`src/rtl/branch_ctrl.sv`:
```
`default_nettype none
// ============================================================================
//  Module      : branch_ctrl
//  Description : ID-stage branch/jump sequencer around the compare unit.
//                Decodes br_type into the compare code, stalls ID until the
//                operands are available, and makes the taken/not-taken
//                decision combinationally in the same cycle. A taken
//                branch/jump redirects the PC and squashes the wrong-path
//                IF/ID instruction for one cycle (no delay slot). It also
//                keeps saturating branch statistics.
//
//  Ports       : clock, reset           - rising-edge clock, sync active-high reset
//                id_valid, br_type      - ID instruction and its branch class
//                rs_ready, rt_ready     - operand availability
//                kill                   - squash of the ID instruction
//                is_branch              - compare-unit result
//                br_target, rs_val      - redirect candidates
//                cmp_code               - compare-unit opcode
//                stall, flush           - pipeline hold / IF-ID squash
//                pc_sel, pc_next        - PC redirect
//                link_we                - $ra write strobe for jal
//                wait_err               - sticky operand-wait overrun flag
//                br_count, taken_count  - saturating statistics
//
//  Revision    : 1.0 - initial release
// ============================================================================
module branch_ctrl #(
    parameter int CNT_W    = 16,
    parameter int MAX_WAIT = 8,
    parameter int WAIT_W   = 4
) (
    input  logic             clock,
    input  logic             reset,
    input  logic             id_valid,
    input  logic [2:0]       br_type,
    input  logic             rs_ready,
    input  logic             rt_ready,
    input  logic             kill,
    input  logic             is_branch,
    input  logic [31:0]      br_target,
    input  logic [31:0]      rs_val,
    output logic [1:0]       cmp_code,
    output logic             stall,
    output logic             flush,
    output logic             pc_sel,
    output logic [31:0]      pc_next,
    output logic             link_we,
    output logic             wait_err,
    output logic [CNT_W-1:0] br_count,
    output logic [CNT_W-1:0] taken_count
);

    // State encoding
    localparam logic [1:0] c_ST_IDLE  = 2'd0;
    localparam logic [1:0] c_ST_WAIT  = 2'd1;
    localparam logic [1:0] c_ST_FLUSH = 2'd2;

    // Branch type encoding
    localparam logic [2:0] c_BR_BEQ = 3'b001;
    localparam logic [2:0] c_BR_BNE = 3'b010;
    localparam logic [2:0] c_BR_J   = 3'b011;
    localparam logic [2:0] c_BR_JAL = 3'b100;
    localparam logic [2:0] c_BR_JR  = 3'b101;

    localparam logic [WAIT_W-1:0] c_WAIT_MAX = WAIT_W'(MAX_WAIT);
    localparam logic [WAIT_W-1:0] c_WAIT_ONE = {{(WAIT_W-1){1'b0}}, 1'b1};
    localparam logic [CNT_W-1:0]  c_CNT_MAX  = {CNT_W{1'b1}};
    localparam logic [CNT_W-1:0]  c_CNT_ONE  = {{(CNT_W-1){1'b0}}, 1'b1};

    logic [1:0]        r_state;
    logic [1:0]        w_state_nxt;
    logic [WAIT_W-1:0] r_wait_cnt;
    logic [WAIT_W-1:0] w_wait_nxt;
    logic              r_wait_err;
    logic [CNT_W-1:0]  r_br_count;
    logic [CNT_W-1:0]  r_taken_count;

    logic              w_type_ok;
    logic              w_present;
    logic              w_ops_ready;
    logic              w_stall;
    logic              w_decide;
    logic              w_taken;
    logic [1:0]        w_cmp_code;

    assign w_type_ok = (br_type >= c_BR_BEQ) && (br_type <= c_BR_JR);

    // FLUSH ignores the ID instruction entirely; kill and reset suppress it.
    assign w_present = ~reset & id_valid & w_type_ok & ~kill &
                       (r_state != c_ST_FLUSH);

    always_comb begin
        w_ops_ready = 1'b1;
        case (br_type)
            c_BR_BEQ, c_BR_BNE: w_ops_ready = rs_ready & rt_ready;
            c_BR_JR:            w_ops_ready = rs_ready;
            default:            w_ops_ready = 1'b1;
        endcase
    end

    always_comb begin
        w_cmp_code = 2'b00;
        if (w_present) begin
            case (br_type)
                c_BR_BEQ:                   w_cmp_code = 2'b01;
                c_BR_BNE:                   w_cmp_code = 2'b10;
                c_BR_J, c_BR_JAL, c_BR_JR:  w_cmp_code = 2'b11;
                default:                    w_cmp_code = 2'b00;
            endcase
        end
    end

    assign w_stall  = w_present & ~w_ops_ready;
    assign w_decide = w_present & w_ops_ready;
    assign w_taken  = w_decide & is_branch;

    // Only a stalled branch keeps WAIT_OPS; decisions, kills, non-branches
    // and the FLUSH cycle all fall back to IDLE unless a redirect happened.
    always_comb begin
        w_state_nxt = c_ST_IDLE;
        if (r_state != c_ST_FLUSH) begin
            if (w_stall) begin
                w_state_nxt = c_ST_WAIT;
            end else if (w_taken) begin
                w_state_nxt = c_ST_FLUSH;
            end
        end
    end

    // Wait counter runs only across consecutive stall cycles and saturates
    // at MAX_WAIT; anything else clears it.
    always_comb begin
        w_wait_nxt = '0;
        if (w_stall) begin
            if (r_wait_cnt != c_WAIT_MAX) begin
                w_wait_nxt = r_wait_cnt + c_WAIT_ONE;
            end else begin
                w_wait_nxt = r_wait_cnt;
            end
        end
    end

    always_ff @(posedge clock) begin
        if (reset) begin
            r_state       <= c_ST_IDLE;
            r_wait_cnt    <= '0;
            r_wait_err    <= 1'b0;
            r_br_count    <= '0;
            r_taken_count <= '0;
        end else begin
            r_state    <= w_state_nxt;
            r_wait_cnt <= w_wait_nxt;
            if (w_stall && (w_wait_nxt == c_WAIT_MAX)) begin
                r_wait_err <= 1'b1;
            end
            if (w_decide && (r_br_count != c_CNT_MAX)) begin
                r_br_count <= r_br_count + c_CNT_ONE;
            end
            if (w_taken && (r_taken_count != c_CNT_MAX)) begin
                r_taken_count <= r_taken_count + c_CNT_ONE;
            end
        end
    end

    assign cmp_code    = w_cmp_code;
    assign stall       = w_stall;
    assign flush       = (r_state == c_ST_FLUSH);
    assign pc_sel      = w_taken;
    assign pc_next     = w_taken ? ((br_type == c_BR_JR) ? rs_val : br_target)
                                 : 32'h0;
    assign link_we     = w_decide & (br_type == c_BR_JAL);
    assign wait_err    = r_wait_err;
    assign br_count    = r_br_count;
    assign taken_count = r_taken_count;

endmodule
`default_nettype wire

```
`config.mk`:
```
export PLATFORM = asap7
export DESIGN_NAME = branch_ctrl
export DESIGN_NICKNAME = d
export VERILOG_FILES = /design/src/rtl/branch_ctrl.sv
export SDC_FILE = /design/constraint.sdc
export NUM_CORES = 1
export LEC_CHECK = 0
export BUFFER_PORTS_ARGS = -buffer_cell BUFx2_ASAP7_75t_R
export CAP_MARGIN = 20
export CORE_AREA = 0.8 0.8 9.9 10.1
export CORNER = BC
export CTS_BUF_LIST = BUFx4_ASAP7_75t_R BUFx8_ASAP7_75t_R BUFx16f_ASAP7_75t_R
export DETAILED_ROUTE_END_ITERATION = 16
export DIE_AREA = 0 0 10.7 10.9
export HOLD_SLACK_MARGIN = 12.0
export PLACE_DENSITY_LB_ADDON = 0.12
export SYNTH_ARGS = -nofsm -noshare
export SYNTH_HDL_FRONTEND = slang
export SYNTH_SLANG_ARGS = --single-unit
```
`constraint.sdc`:
```
# times in ps, capacitances in fF
create_clock -name clock -period 260 [get_ports clock]
set_input_delay 13 -clock clock [delete_from_list [all_inputs] [get_ports clock]]
set_output_delay 13 -clock clock [all_outputs]
set_load 1 [all_outputs]
```
`asap7_excerpts/config.mk`:
```
# Some lines of asap7/config.mk
# A value set with ?= is a default, which the design's own settings replace.
export DONT_USE_CELLS          = *x1p*_ASAP7* *xp*_ASAP7*
export DONT_USE_CELLS          += SDF* ICG*
export MIN_ROUTING_LAYER       ?= M2
export MIN_CLK_ROUTING_LAYER   ?= M4
export MAX_ROUTING_LAYER       ?= M7
```
`asap7_excerpts/tech.lef`:
```
# Some lines of asap7/lef/asap7_tech_1x_201209.lef
LAYER M1
  TYPE ROUTING ;
  DIRECTION VERTICAL ;
  PITCH 0.036 ;
  WIDTH 0.018 ;
END M1
LAYER M2
  TYPE ROUTING ;
  DIRECTION HORIZONTAL ;
  WIDTH 0.018 ;
  PITCH 0.045 0.036 ;
END M2
LAYER M3
  TYPE ROUTING ;
  DIRECTION VERTICAL ;
  PITCH 0.036 ;
  WIDTH 0.018 ;
END M3
LAYER M4
  TYPE ROUTING ;
  DIRECTION HORIZONTAL ;
  PITCH 0.048 ;
  WIDTH 0.024 ;
END M4
LAYER M5
  TYPE ROUTING ;
  DIRECTION VERTICAL ;
  PITCH 0.048 ;
  WIDTH 0.024 ;
END M5
LAYER M6
  TYPE ROUTING ;
  DIRECTION HORIZONTAL ;
  PITCH 0.064 ;
  WIDTH 0.032 ;
END M6
LAYER M7
  TYPE ROUTING ;
  DIRECTION VERTICAL ;
  PITCH 0.064 ;
  WIDTH 0.032 ;
  TYPE ROUTING ;
  DIRECTION VERTICAL ;
END M7
# Some lines of asap7/lef/asap7sc7p5t_28_R_1x_220121a.lef
SITE asap7sc7p5t
  CLASS CORE ;
  SIZE 0.054 BY 0.270 ;
END asap7sc7p5t
```
`asap7_excerpts/setRC.tcl`:
```
# Some lines of asap7/setRC.tcl
# kohm/um and fF/um, for estimates until the routed wires are extracted.
set_layer_rc -layer M2 -resistance 4.62311E-02 -capacitance 1.84542E-01
set_layer_rc -layer M3 -resistance 3.63251E-02 -capacitance 1.53955E-01
set_layer_rc -layer M4 -resistance 2.03083E-02 -capacitance 1.89434E-01
set_layer_rc -layer M5 -resistance 1.93005E-02 -capacitance 1.71593E-01
set_layer_rc -layer M6 -resistance 1.18619E-02 -capacitance 1.76146E-01
set_layer_rc -layer M7 -resistance 1.25311E-02 -capacitance 1.47030E-01
set_wire_rc -signal -resistance 3.23151E-02 -capacitance 1.73323E-01
set_wire_rc -clock -resistance 5.13971E-02 -capacitance 1.44549E-01
```
`asap7_excerpts/cells.lib`:
```
/* Parts of the Liberty data used for synthesis and timing (excerpt, values as in the source).
   Cells: for some kinds of gate, the type with the most total area after synthesis (run 1). Some
   cells of the worst setup path after synthesis (run 1) are included. Delay tables are given for
   some arcs of that path, cut to the rows and columns near its slews and loads. All files have the
   units and conditions of the first. Everything else is left out. */
/* asap7/lib/NLDM/asap7sc7p5t_AO_RVT_FF_nldm_211120.lib.gz */
library (asap7sc7p5t_AO_RVT_FF_nldm_211120) {
  delay_model : table_lookup;
  capacitive_load_unit (1,ff);
  leakage_power_unit : "1pW";
  time_unit : "1ps";
  voltage_unit : "1V";
  input_threshold_pct_fall : 50;
  input_threshold_pct_rise : 50;
  nom_temperature : 0;
  nom_voltage : 0.77;
  output_threshold_pct_fall : 50;
  output_threshold_pct_rise : 50;
  slew_lower_threshold_pct_fall : 10;
  slew_lower_threshold_pct_rise : 10;
  slew_upper_threshold_pct_fall : 90;
  slew_upper_threshold_pct_rise : 90;
  operating_conditions (PVT_0P77V_0C) {
    process : 1;
    temperature : 0;
    voltage : 0.77;
  }
  cell (AO21x1_ASAP7_75t_R) {
    area : 0.08748;
    leakage_power () {
      value : 82.0151;
    }
    pin (Y) {
      direction : output;
      function : "(A1 * A2) + (B)";
    }
    pin (A1) {
      direction : input;
      capacitance : 0.620008;
    }
    pin (A2) {
      direction : input;
      capacitance : 0.634173;
    }
    pin (B) {
      direction : input;
      capacitance : 0.634463;
    }
  }
}
/* asap7/lib/NLDM/asap7sc7p5t_INVBUF_RVT_FF_nldm_220122.lib.gz */
library (asap7sc7p5t_INVBUF_RVT_FF_nldm_211120) {
  lu_table_template (delay_template_7x7_x1) {
    variable_1 : input_net_transition;
    variable_2 : total_output_net_capacitance;
  }
  cell (BUFx6f_ASAP7_75t_R) {
    area : 0.1458;
    pin (Y) {
      direction : output;
      function : "A";
      timing () {
        related_pin : "A";
        timing_sense : positive_unate;
        timing_type : combinational;
        cell_fall (delay_template_7x7_x1) {
          index_1 ("5, 10, 20, 40");
          index_2 ("5.76, 11.52");
          values ( \
            "13.293, 16.0337", \
            "14.9841, 17.745", \
            "18.0847, 20.795", \
            "22.59, 25.426" \
          );
        }
      }
    }
    pin (A) {
      direction : input;
      capacitance : 1.33316;
    }
  }
  cell (INVx1_ASAP7_75t_R) {
    area : 0.04374;
    leakage_power () {
      value : 32.6162;
    }
    pin (Y) {
      direction : output;
      function : "!A";
    }
    pin (A) {
      direction : input;
      capacitance : 0.683716;
    }
  }
}
/* asap7/lib/NLDM/asap7sc7p5t_OA_RVT_FF_nldm_211120.lib.gz */
library (asap7sc7p5t_OA_RVT_FF_nldm_211120) {
  lu_table_template (delay_template_7x7_x1) {
    variable_1 : input_net_transition;
    variable_2 : total_output_net_capacitance;
  }
  cell (OA211x2_ASAP7_75t_R) {
    area : 0.11664;
    pin (Y) {
      direction : output;
      function : "(A1 * B * C) + (A2 * B * C)";
      timing () {
        related_pin : "A1";
        timing_sense : positive_unate;
        timing_type : combinational;
        cell_fall (delay_template_7x7_x1) {
          index_1 ("20, 40, 80");
          index_2 ("2.88, 5.76");
          values ( \
            "28.3181, 32.8476", \
            "32.4652, 37.0322", \
            "38.8888, 43.6299" \
          );
        }
      }
    }
    pin (A1) {
      direction : input;
      capacitance : 0.541166;
    }
    pin (A2) {
      direction : input;
      capacitance : 0.570419;
    }
    pin (B) {
      direction : input;
      capacitance : 0.437017;
    }
    pin (C) {
      direction : input;
      capacitance : 0.447261;
    }
  }
}
/* asap7/lib/NLDM/asap7sc7p5t_SIMPLE_RVT_FF_nldm_211120.lib.gz */
library (asap7sc7p5t_SIMPLE_RVT_FF_nldm_250407) {
  lu_table_template (delay_template_7x7) {
    variable_1 : input_net_transition;
    variable_2 : total_output_net_capacitance;
  }
  cell (AND3x1_ASAP7_75t_R) {
    area : 0.08748;
    cell_leakage_power : 64.4823;
    leakage_power () {
      value : 64.4823;
    }
    pin (Y) {
      direction : output;
      function : "(A * B * C)";
    }
    pin (A) {
      direction : input;
      capacitance : 0.653322;
    }
    pin (B) {
      direction : input;
      capacitance : 0.612447;
    }
    pin (C) {
      direction : input;
      capacitance : 0.645417;
    }
  }
  cell (AND3x2_ASAP7_75t_R) {
    area : 0.10206;
    pin (Y) {
      direction : output;
      function : "(A * B * C)";
      timing () {
        related_pin : "B";
        timing_sense : positive_unate;
        timing_type : combinational;
        cell_rise (delay_template_7x7) {
          index_1 ("10, 20");
          index_2 ("1.44, 2.88");
          values ( \
            "21.4611, 24.3906", \
            "23.4622, 26.3911" \
          );
        }
      }
    }
    pin (A) {
      direction : input;
      capacitance : 0.654126;
    }
    pin (B) {
      direction : input;
      capacitance : 0.612335;
    }
    pin (C) {
      direction : input;
      capacitance : 0.645518;
    }
  }
  cell (NAND3x2_ASAP7_75t_R) {
    area : 0.2916;
    pin (Y) {
      direction : output;
      function : "(!A) + (!B) + (!C)";
      timing () {
        related_pin : "C";
        timing_sense : negative_unate;
        timing_type : combinational;
        cell_rise (delay_template_7x7) {
          index_1 ("10, 20");
          index_2 ("1.44, 2.88, 5.76");
          values ( \
            "12.6401, 14.7646, 18.8369", \
            "16.028, 18.1761, 22.2731" \
          );
        }
      }
    }
    pin (A) {
      direction : input;
      capacitance : 2.8911;
    }
    pin (B) {
      direction : input;
      capacitance : 2.82094;
    }
    pin (C) {
      direction : input;
      capacitance : 2.6173;
    }
  }
  cell (OR5x1_ASAP7_75t_R) {
    area : 0.11664;
    pin (Y) {
      direction : output;
      function : "(A) + (B) + (C) + (D) + (E)";
      timing () {
        related_pin : "D";
        timing_sense : positive_unate;
        timing_type : combinational;
        cell_fall (delay_template_7x7) {
          index_1 ("10, 20, 40, 80");
          index_2 ("1.44, 2.88, 5.76, 11.52");
          values ( \
            "35.1254, 40.2692, 48.7728, 63.4906", \
            "36.7786, 41.9195, 50.4247, 65.15", \
            "39.5975, 44.7668, 53.2798, 68.0244", \
            "43.5131, 48.8743, 57.6098, 72.5667" \
          );
        }
      }
      timing () {
        related_pin : "E";
        timing_sense : positive_unate;
        timing_type : combinational;
        cell_fall (delay_template_7x7) {
          index_1 ("20, 40");
          index_2 ("2.88, 5.76");
          values ( \
            "42.1233, 50.6051", \
            "44.5211, 53.0345" \
          );
        }
      }
    }
    pin (A) {
      direction : input;
      capacitance : 0.56734;
    }
    pin (B) {
      direction : input;
      capacitance : 0.522478;
    }
    pin (C) {
      direction : input;
      capacitance : 0.520474;
    }
    pin (D) {
      direction : input;
      capacitance : 0.52088;
    }
    pin (E) {
      direction : input;
      capacitance : 0.561649;
    }
  }
}
/* asap7/lib/NLDM/asap7sc7p5t_SEQ_RVT_FF_nldm_220123.lib */
library (asap7sc7p5t_SEQ_RVT_FF_nldm_220123) {
  lu_table_template (delay_template_7x7) {
    variable_1 : input_net_transition;
    variable_2 : total_output_net_capacitance;
  }
  cell (DFFHQNx1_ASAP7_75t_R) {
    area : 0.2916;
    leakage_power () {
      value : 150.698;
    }
    pin (QN) {
      direction : output;
      function : "IQN";
      timing () {
        related_pin : "CLK";
        timing_sense : non_unate;
        timing_type : rising_edge;
        cell_fall (delay_template_7x7) {
          index_1 ("5, 10");
          index_2 ("1.44, 2.88, 5.76");
          values ( \
            "35.789, 41.5655, 50.4255", \
            "37.3171, 43.095, 51.954" \
          );
        }
      }
    }
    pin (CLK) {
      direction : input;
      capacitance : 0.52201;
    }
    pin (D) {
      direction : input;
      capacitance : 0.62135;
    }
    ff (IQN,IQNN) {
      clocked_on : "CLK";
      next_state : "!D";
    }
  }
}
```
Word-level counts from Yosys, hierarchy flattened
Cells that the tools add are included.

Bitwise operators: 13. Add/subtract/negate cells: 3. Magnitude comparators: 2. Mux-type cells: 9. Equal/unequal tests: 11. Reductions and logical operators: 8.

Operator list (count): 32-bit two-way mux (2); 16-bit by 1-bit adder with 16-bit output (second input constant) (2); 16-bit inequality test (second input constant) (2); 1-bit bitwise AND (9); 4-bit two-way mux (2); 3-bit by 2-bit equality test with 1-bit output (second input constant) (2); 3-bit equality test (second input constant) (2); 2-bit one-hot mux with 3 select lines (1); 3-bit OR reduction (2); 4-bit by 1-bit adder with 4-bit output (second input constant) (1); 4-bit equality test (second input constant) (1); 1-bit logical AND (4); 2-bit two-way mux (2); 4-bit inequality test (second input constant) (1); 1-bit NOT (4); 2-bit OR reduction (2); 3-bit by 1-bit equality test with 1-bit output (second input constant) (1); 3-bit by 1-bit greater-or-equal comparator with 1-bit output (second input constant) (1); 3-bit less-or-equal comparator (second input constant) (1); 2-bit equality test (second input constant) (1); 2-bit inequality test (second input constant) (1); 1-bit one-hot mux with 2 select lines (1); 1-bit two-way mux (1).

Output and inout bits: 71. Bits of input ports: 74. Logic and storage cells: 52. Register bits after elaboration: 39.

Longest topological paths before layout
Gate-level depths: netlist (run 1).

Depth in word-level cells: 9. Mapped depth: 8. Depth with buffers taken out: 6.

Least setup slack after synthesis (run 1)
No wires, ideal clock.

Path type: flip-flop to flip-flop. Start point: register r_br_count[0] (netlist: br_count[0]). End point: register r_br_count[7] (netlist: br_count[7]). Library setup time: 15.2 ps. Required time: 244.8 ps. Path buffers: 1. Arrival time: 217.5 ps. Period minus slack after synthesis: 232.7 ps. Path slack: 27.3 ps. Cell stages (with the launch flop): 7. Cells stage by stage: DFFHQNx1 > OR5x1 > OR5x1 > OA211x2 > BUFx6f > NAND3x2 > AND3x2.

Cells in the longest elaborated chain, start to end: 2. Elaborated cells between the ends (all ways): 3. Those cells by class: 1 x add/sub; 1 x eq/ne; 1 x reduce/logical.

RTL lines: start, declared (line 75) `logic [CNT_W-1:0] r_br_count;`; start signal, assigned (line 157) `r_br_count <= r_br_count + c_CNT_ONE;`; parallel branches: the longest is 2 deep, another holds 16-bit by 1-bit adder with 16-bit output.

Several ways; the timed one is not identified. A chain may end at the register's enable or synchronous reset.

Final worst setup path (run 1)
Start point: register r_state[0]. End point: output port pc_next[30].

Cells in the longest elaborated chain, start to end: 5.

RTL lines: start, declared (line 70) `logic [1:0] r_state;`; start signal, assigned (line 145) `r_state <= c_ST_IDLE;`; start signal, assigned (line 151) `r_state <= w_state_nxt;`; 2-bit inequality test (line 90) `(r_state != c_ST_FLUSH);`; 1-bit bitwise AND (line 89) `assign w_present = ~reset & id_valid & w_type_ok & ~kill &`; 1-bit bitwise AND (line 114) `assign w_decide = w_present & w_ops_ready;`; 1-bit bitwise AND (line 115) `assign w_taken = w_decide & is_branch;`; 32-bit two-way mux (line 169) `assign pc_next = w_taken ? ((br_type == c_BR_JR) ? rs_val : br_target)`; end, declared (line 46) `output logic [31:0] pc_next,`.

No other way between the ends.

Use of the excerpt's cells after synthesis (run 1)
Instances and area: DFFHQNx1 (count 39, area 11.372 um2); AND3x1 (count 58, area 5.074 um2); AO21x1 (count 50, area 4.374 um2); INVx1 (count 45, area 1.968 um2); OA211x2 (count 5, area 0.583 um2); OR5x1 (count 5, area 0.583 um2); NAND3x2 (count 1, area 0.292 um2); BUFx6f (count 1, area 0.146 um2); AND3x2 (count 1, area 0.102 um2); other types (25) (count 152, area 15.134 um2); all cells (count 357, area 39.628 um2).

Cell delays on the worst setup path before layout (run 1)
No wires, ideal clock.

Path type: flip-flop to flip-flop. Launch clock arrival: 0.0 ps.

Arc by arc: DFFHQNx1 (timing arc CLK -> QN, transitions rise -> fall, input slew 0.0 ps, output load 4.61 fF, cell delay 45.4 ps); OR5x1 (timing arc D -> Y, transitions fall -> fall, input slew 32.8 ps, output load 3.22 fF, cell delay 44.7 ps); OR5x1 (timing arc E -> Y, transitions fall -> fall, input slew 24.3 ps, output load 3.34 fF, cell delay 44.0 ps); OA211x2 (timing arc A1 -> Y, transitions fall -> fall, input slew 25.0 ps, output load 3.40 fF, cell delay 30.2 ps); BUFx6f (timing arc A -> Y, transitions fall -> fall, input slew 16.2 ps, output load 9.00 fF, cell delay 18.4 ps); NAND3x2 (timing arc C -> Y, transitions fall -> rise, input slew 11.2 ps, output load 1.70 fF, cell delay 13.4 ps); AND3x2 (timing arc B -> Y, transitions rise -> rise, input slew 17.8 ps, output load 0.62 fF, cell delay 21.4 ps).

Arrival time: 217.5 ps. Required time: 244.8 ps. Path slack: 27.3 ps.

==> flow_summary.yaml, run 1 <==
status:
  status: "completed"
global_routing:
  overflow: 0
  grt_pass1_wl_mm: 1.56
  track_usage_pct: 9.99
  grt_pass1_vias: 3436
  grt_max_degree: 36
floorplan:
  core_um2: 83.3
  die-area_um2: 117
  die_w_um: 10.7
  rows: 34
  io_pins: 145
  initial_core_util_pct: 47.6
  die_h_um: 10.9
logic_synthesis:
  synth_cells: 357
  synth.area.top_cells: "DFFHQNx1 (29%), AND3x1 (13%), AO21x1 (11%)"
  synth-main-ff-cell: "DFFHQNx1"
  ys_seq_area_share_pct: 28.7
  synth_area_um2: 39.6
  async_flop_share_pct: 0
  yosys_register_bits: 39
  synth_nets: 431
  syn_avg_cell_area_um2: 0.111
  yosys.area.top_type: "DFFHQNx1"
  yosysTopAreaCellShare_pct: 28.7
  ys_warn_count: 1
  synth_cell_types: 34
clock_network:
  clkSlewWorstSetupHoldPaths_ps: 16
  cts_root_buf: "BUFx4"
  insertion_delay_ps: 42
  cts_max_level: 2
  max-clock-path-buffers: 2
  cts_made_buffers: 5
  cts_tree: "built"
  cts_setup_buffers: 0
  cts.sinks: 39
cells_and_area:
  antenna_cells: 0
  register_area_um2: 11.4
  drive_above_1_share_pct: 47.5
  fillers: 484
  finalNetCount: 576
  area_growth_pct: 32.6
  multiInputGateArea_um2: 24.8
routing:
  avgRoutedWirePerCell_um: 1.72
  m4_length_um: 171
  antenna_left: 0
  dr.first_iter.drc_count: 112
  totalWireLength_um: 983
  wl_m3_um: 422
  vias: 3715
  wl_m2_um: 356
  drtPass1Iterations: 4
  drc: 0
  drt-vias-per-instance: 6.51
timing:
  tightest_slew_ps: 98.7
  fin_skew_ps: 2.20
  min_period_ps: 251
  finalMaxSlewViolations: 0
  finalSetupViolCount: 0
  finalSetupTns_ps: 0
  rsz0062_at_grt: "false"
  hold_viol_final: 0
  slew_headroom_pct: 69.2
  fmax_ghz: 3.99
  period_share_pct: 96.4
  finalWorstSetupSlack_ps: 9.24
placed_design:
  globalplace.congestion: 0.538
  port_buffers: 144
  pre_cts_ws_ps: 24.5
  place_hpwl_um: 765
setup_path:
  cp.arrival_ps: 238
  crit_chain: "INVx1, OA211x2, AND3x4, AND3x1, BUFx3, AND2x2, BUFx2"
  critical_path.slowest_cell: "DFFHQNx1"
  path_class: "register to output pin"
  cp.required_ps: 247
  startpoint_type: "register"
  max_stage_delay_ps: 37
  critPathCaptureType: "output pin"
  critPathMaxFanout: 34
pwr:
  power_density_nw_per_um2: 8610
  ir_drop_mv: 2.41
  leakagePower_nw: 34.3
hold_path:
  hold_class: "input pin to register"
run:
  cap_violations: 0
==> layer usage <==
metal	global-route usage, %	vias up	part of all wire (%)
M7	0	-	0
M6	0	0	0
M5	2.57	0	3.3
M4	3.94	55	17
M3	18.3	262	43
M2	24.2	1884	36
M1	-	1514	-
==> cells in the final DEF (no fill, tap or decap), types with 2 or more instances in the layout <==
master	n
DFFHQNx1	39
AOI21x1	6
BUFx3	9
OR4x1	5
INVx1	45
OR2x2	4
OA211x2	5
OR5x1	5
OR3x1	13
OAI21x1	3
NOR3x1	2
AND4x1	8
INVx2	2
NAND2x1	10
AO21x1	50
AND5x1	3
BUFx2	149
BUFx4	7
AOI211x1	2
NOR2x1	13
AND2x2	43
AND3x1	57
XNOR2x2	6
OA21x2	6
==> synth_stat cells, types with 2 or more instances <==
cell type / instances
AND4x1: 8
OA211x2: 5
INVx1: 45
BUFx2: 15
NOR3x1: 2
OA21x2: 6
OR2x2: 4
AO21x1: 50
BUFx3: 4
OR5x1: 5
OR3x1: 13
NAND2x1: 10
XNOR2x2: 6
AOI211x1: 2
OR4x1: 5
NOR2x1: 13
AND3x1: 58
AOI21x1: 6
AND2x2: 43
DFFHQNx1: 39
OAI21x1: 3
AND5x1: 3
==> area by class of cell <==
| type | instances | area share (%) |
|---|---|---|
| well taps | 68 | 3.77 |
| flip-flops and latches | 39 | 21.6 |
| multi-input cells | 252 | 47.1 |
| clock inverters | 1 | 0.111 |
| clock buffers | 7 | 1.36 |
| inverters | 46 | 3.86 |
| repair buffers | 158 | 22.2 |
==> worst max-delay path: cells and delay by family (launching register included) <==
kind	cells	cell delay (ps)
simple gates	3	70
flops	1	37
compound gates	1	29
buf+inv	3	47
==> registers in the layout (all words and copies together) (netlist names) <==
register,flops
br_count,16
taken_count,16
r_wait_cnt,4
r_state,2
wait_err,1
==> where the power goes <==
part,leakage (nW),internal (mW),switching (mW),total [mW]
clock,0.565,0.0655,0.0754,0.141
sequential,6.43,0.226,0.000678,0.227
combinational,27.3,0.0460,0.0386,0.0846
==> final timing paths <==
| check | start | to | slack [ps] | depth (start not counted) |
|---|---|---|---|---|
| worst max-delay path | r_state[0] | pc_next[30] | 9 | 7 |
| worst max register to register | br_count[3] | br_count[7] | 25 | 5 |
| worst min-delay path | reset | br_count[15] | 22 | 5 |
| worst min register to register | br_count[4] | br_count[4] | 39 | 1 |
==> what timing repair did <==
action / in CTS / in global routing
endpoints found under the setup margin: 32 / 32
hold endpoints to repair: 8 / 0
resized for setup: 1 / 1
hold buffers: 5 / 0
==> metrics by stage <==
step | total power, mW | hold WS, ps | utilization, % | cells | instance area (µm²)
after floorplan | 0.286 | 12.5 | - | 357 | 39.6
after global placement | 0.318 | 31.6 | 61.6 | 558 | 51.3
after detailed placement | 0.318 | 31.5 | 61.6 | 558 | 51.3
after CTS | 0.453 | 20.5 | 63.0 | 571 | 52.5
after global routing | 0.464 | 23.9 | 63.1 | 571 | 52.6
final | 0.453 | 22.3 | 63.1 | 571 | 52.6
==> kinds of logic after synthesis <==
| group | synth area share, % |
|---|---|
| xor+xnor | 2.83 |
| buf+inv | 9.12 |
| simple gates | 40.4 |
| flops | 28.7 |
| compound gates | 19.0 |
No activity file was read; power rests on OpenSTA's default activity.
==> inputs of run 2 (changes only) <==
--- a/config.mk
+++ b/config.mk
@@ -7,11 +7,11 @@
 export LEC_CHECK = 0
 export BUFFER_PORTS_ARGS = -buffer_cell BUFx2_ASAP7_75t_R
 export CAP_MARGIN = 20
-export CORE_AREA = 0.8 0.8 9.9 10.1
+export CORE_AREA = 0.8 0.8 10.4 10.6
 export CORNER = BC
 export CTS_BUF_LIST = BUFx4_ASAP7_75t_R BUFx8_ASAP7_75t_R BUFx16f_ASAP7_75t_R
 export DETAILED_ROUTE_END_ITERATION = 16
-export DIE_AREA = 0 0 10.7 10.9
+export DIE_AREA = 0 0 11.2 11.4
 export HOLD_SLACK_MARGIN = 12.0
 export PLACE_DENSITY_LB_ADDON = 0.12
 export SYNTH_ARGS = -nofsm -noshare
==> constraint.sdc (replaced) <==
# times in ps, capacitances in fF
create_clock -name clock -period 230 [get_ports clock]
set_input_delay 11.5 -clock clock [delete_from_list [all_inputs] [get_ports clock]]
set_output_delay 11.5 -clock clock [all_outputs]
set_load 1 [all_outputs]
==> flow_summary.yaml, run 2 (synthesis gave the netlist of run 1 again) <==
setup_path:
  cpMostUsedCell: "AND3x4"
  path_depth: 7
  path_class: "register to output pin"
  critPathMaxFanout: 9
  crit_end: "pc_next[15]"
  r2r_setup_slack_ps: 11
  startpoint_type: "register"
  critPathTopFamily: "simple AND/OR/NAND/NOR gates"
  max_stage_delay_ps: 36
  crit_start: "r_state[0]"
  crit_chain: "INVx1, OA211x2, AND3x4, AND3x4, BUFx4f, AND2x2, BUFx2"
  worstReg2RegStart: "taken_count[3]"
  reg2reg_depth: 7
  critPathCaptureType: "output pin"
  critical_path.slowest_cell: "DFFHQNx1"
  cp.required_ps: 219
  cp.arrival_ps: 210
  crit_buf_inv: 3
  r2r-end: "taken_count[5]"
status:
  status: "completed"
pwr:
  leakagePower_nw: 38.3
  power_density_nw_per_um2: 10600
  ir_drop_mv: 4.12
placed_design:
  globalplace.congestion: 0.558
  dpl_cell_area_um2: 53.2
  place_hpwl_um: 796
  port_buffers: 144
timing:
  hold_viol_final: 0
  rsz0062_at_grt: "false"
  min_period_ps: 221
  fin_skew_ps: 3.22
  finalSetupViolCount: 0
  period_share_pct: 96.1
  fmax_ghz: 4.52
  finalSetupTns_ps: 0
  slew_headroom_pct: 70.9
  finalMaxSlewViolations: 0
  tightest_slew_ps: 93.2
routing:
  dr.first_iter.drc_count: 43
  drtPass1Iterations: 4
  antenna_left: 0
  drt-vias-per-instance: 6.28
  vias: 3763
  totalWireLength_mm: 1.03
  drc: 0
  avgRoutedWirePerCell_um: 1.71
cells_and_area:
  area_growth_pct: 40.3
  finalNetCount: 600
  final_cell_area_um2: 55.6
  fillers: 535
  drive_above_1_share_pct: 50.3
  final_cell_mix: "BUFx2 (149), AND3x1 (56), AO21x1 (50)"
  final_common_cell: "BUFx2"
  antenna_cells: 0
global_routing:
  grt_max_degree: 36
  track_usage_pct: 9.58
  grt_pass1_vias: 3608
  overflow: 0
  grt_pass1_wl_mm: 1.64
clock_network:
  clkSlewWorstSetupHoldPaths_ps: 20
  cts_max_level: 2
  cts_made_buffers: 5
  cts.sinks: 39
  max-clock-path-buffers: 2
  cts_root_buf: "BUFx4"
  cts_tree: "built"
  insertion_delay_ps: 43
floorplan:
  die_w_um: 11.2
  io_pins: 145
  initial_core_util_pct: 42.7
  die-area_um2: 128
  rows: 36
  die_h_um: 11.4
  core_um2: 92.9
hold_path:
  hold_class: "input pin to register"
run:
  cap_violations: 0
==> run 2: worst min-delay path by stage <==
stage	from	endpoint	slack [ps]	cells after the start
floorplan	is_branch	r_state[1]	11	1
global placement	is_branch	r_state[1]	29	2
detailed placement	is_branch	r_state[1]	29	2
CTS	reset	br_count[15]	15	5
global route	reset	br_count[15]	17	5
finish	reset	taken_count[10]	17	5
==> run 2: layout make-up <==
type | count | area, µm² | share of cell area [%]
multi-input cells | 252 | 24.9 | 44.8
clock buffers | 7 | 1.15 | 2.07
well taps | 72 | 2.10 | 3.78
flip-flops and latches | 39 | 11.4 | 20.5
inverters | 46 | 2.03 | 3.65
repair buffers | 182 | 13.9 | 25.1
clock inverters | 1 | 0.117 | 0.210
==> run 2: report_power, final <==
part,internal (mW),switching [mW]
Clock,0.134,0.0994
Sequential,0.255,0.000579
Combinational,0.0554,0.0444
==> run 2: through the flow <==
step                total power, mW  utilization, %  std cells  worst slack, ps  hold slack [ps]
global placement              0.362            57.3        582             13.6             29.0
detailed placement            0.362            57.3        582             10.6             28.6
finish                        0.589            59.8        599             8.96             16.5
floorplan                     0.324               -        357            0.961             11.0
global route                  0.604            59.8        599            0.784             16.9
CTS                           0.591            59.5        597             4.23             15.4
==> run 2: timing repair <==
item,in CTS,in global routing
gates cloned,1,2
gates resized for setup,6,5
endpoints found under the setup margin,33,32
hold endpoints to repair,10,0
pin swaps,1,1
hold buffers,5,0
setup buffers,1,0
==> run 2: routing by layer <==
layer	vias up	track usage (%)	wire length, µm
M7	-	0	0
M6	0	0	0
M5	0	3.78	63
M2	1858	21.9	369
M1	1562	-	-
M3	264	18.0	465
M4	79	3.30	128
==> run 2: tightest hold or removal path, cell delays in order <==
cell      delay [ps]
BUFx2             10
BUFx2             13
BUFx2             12
BUFx3             16
AOI211x1           8
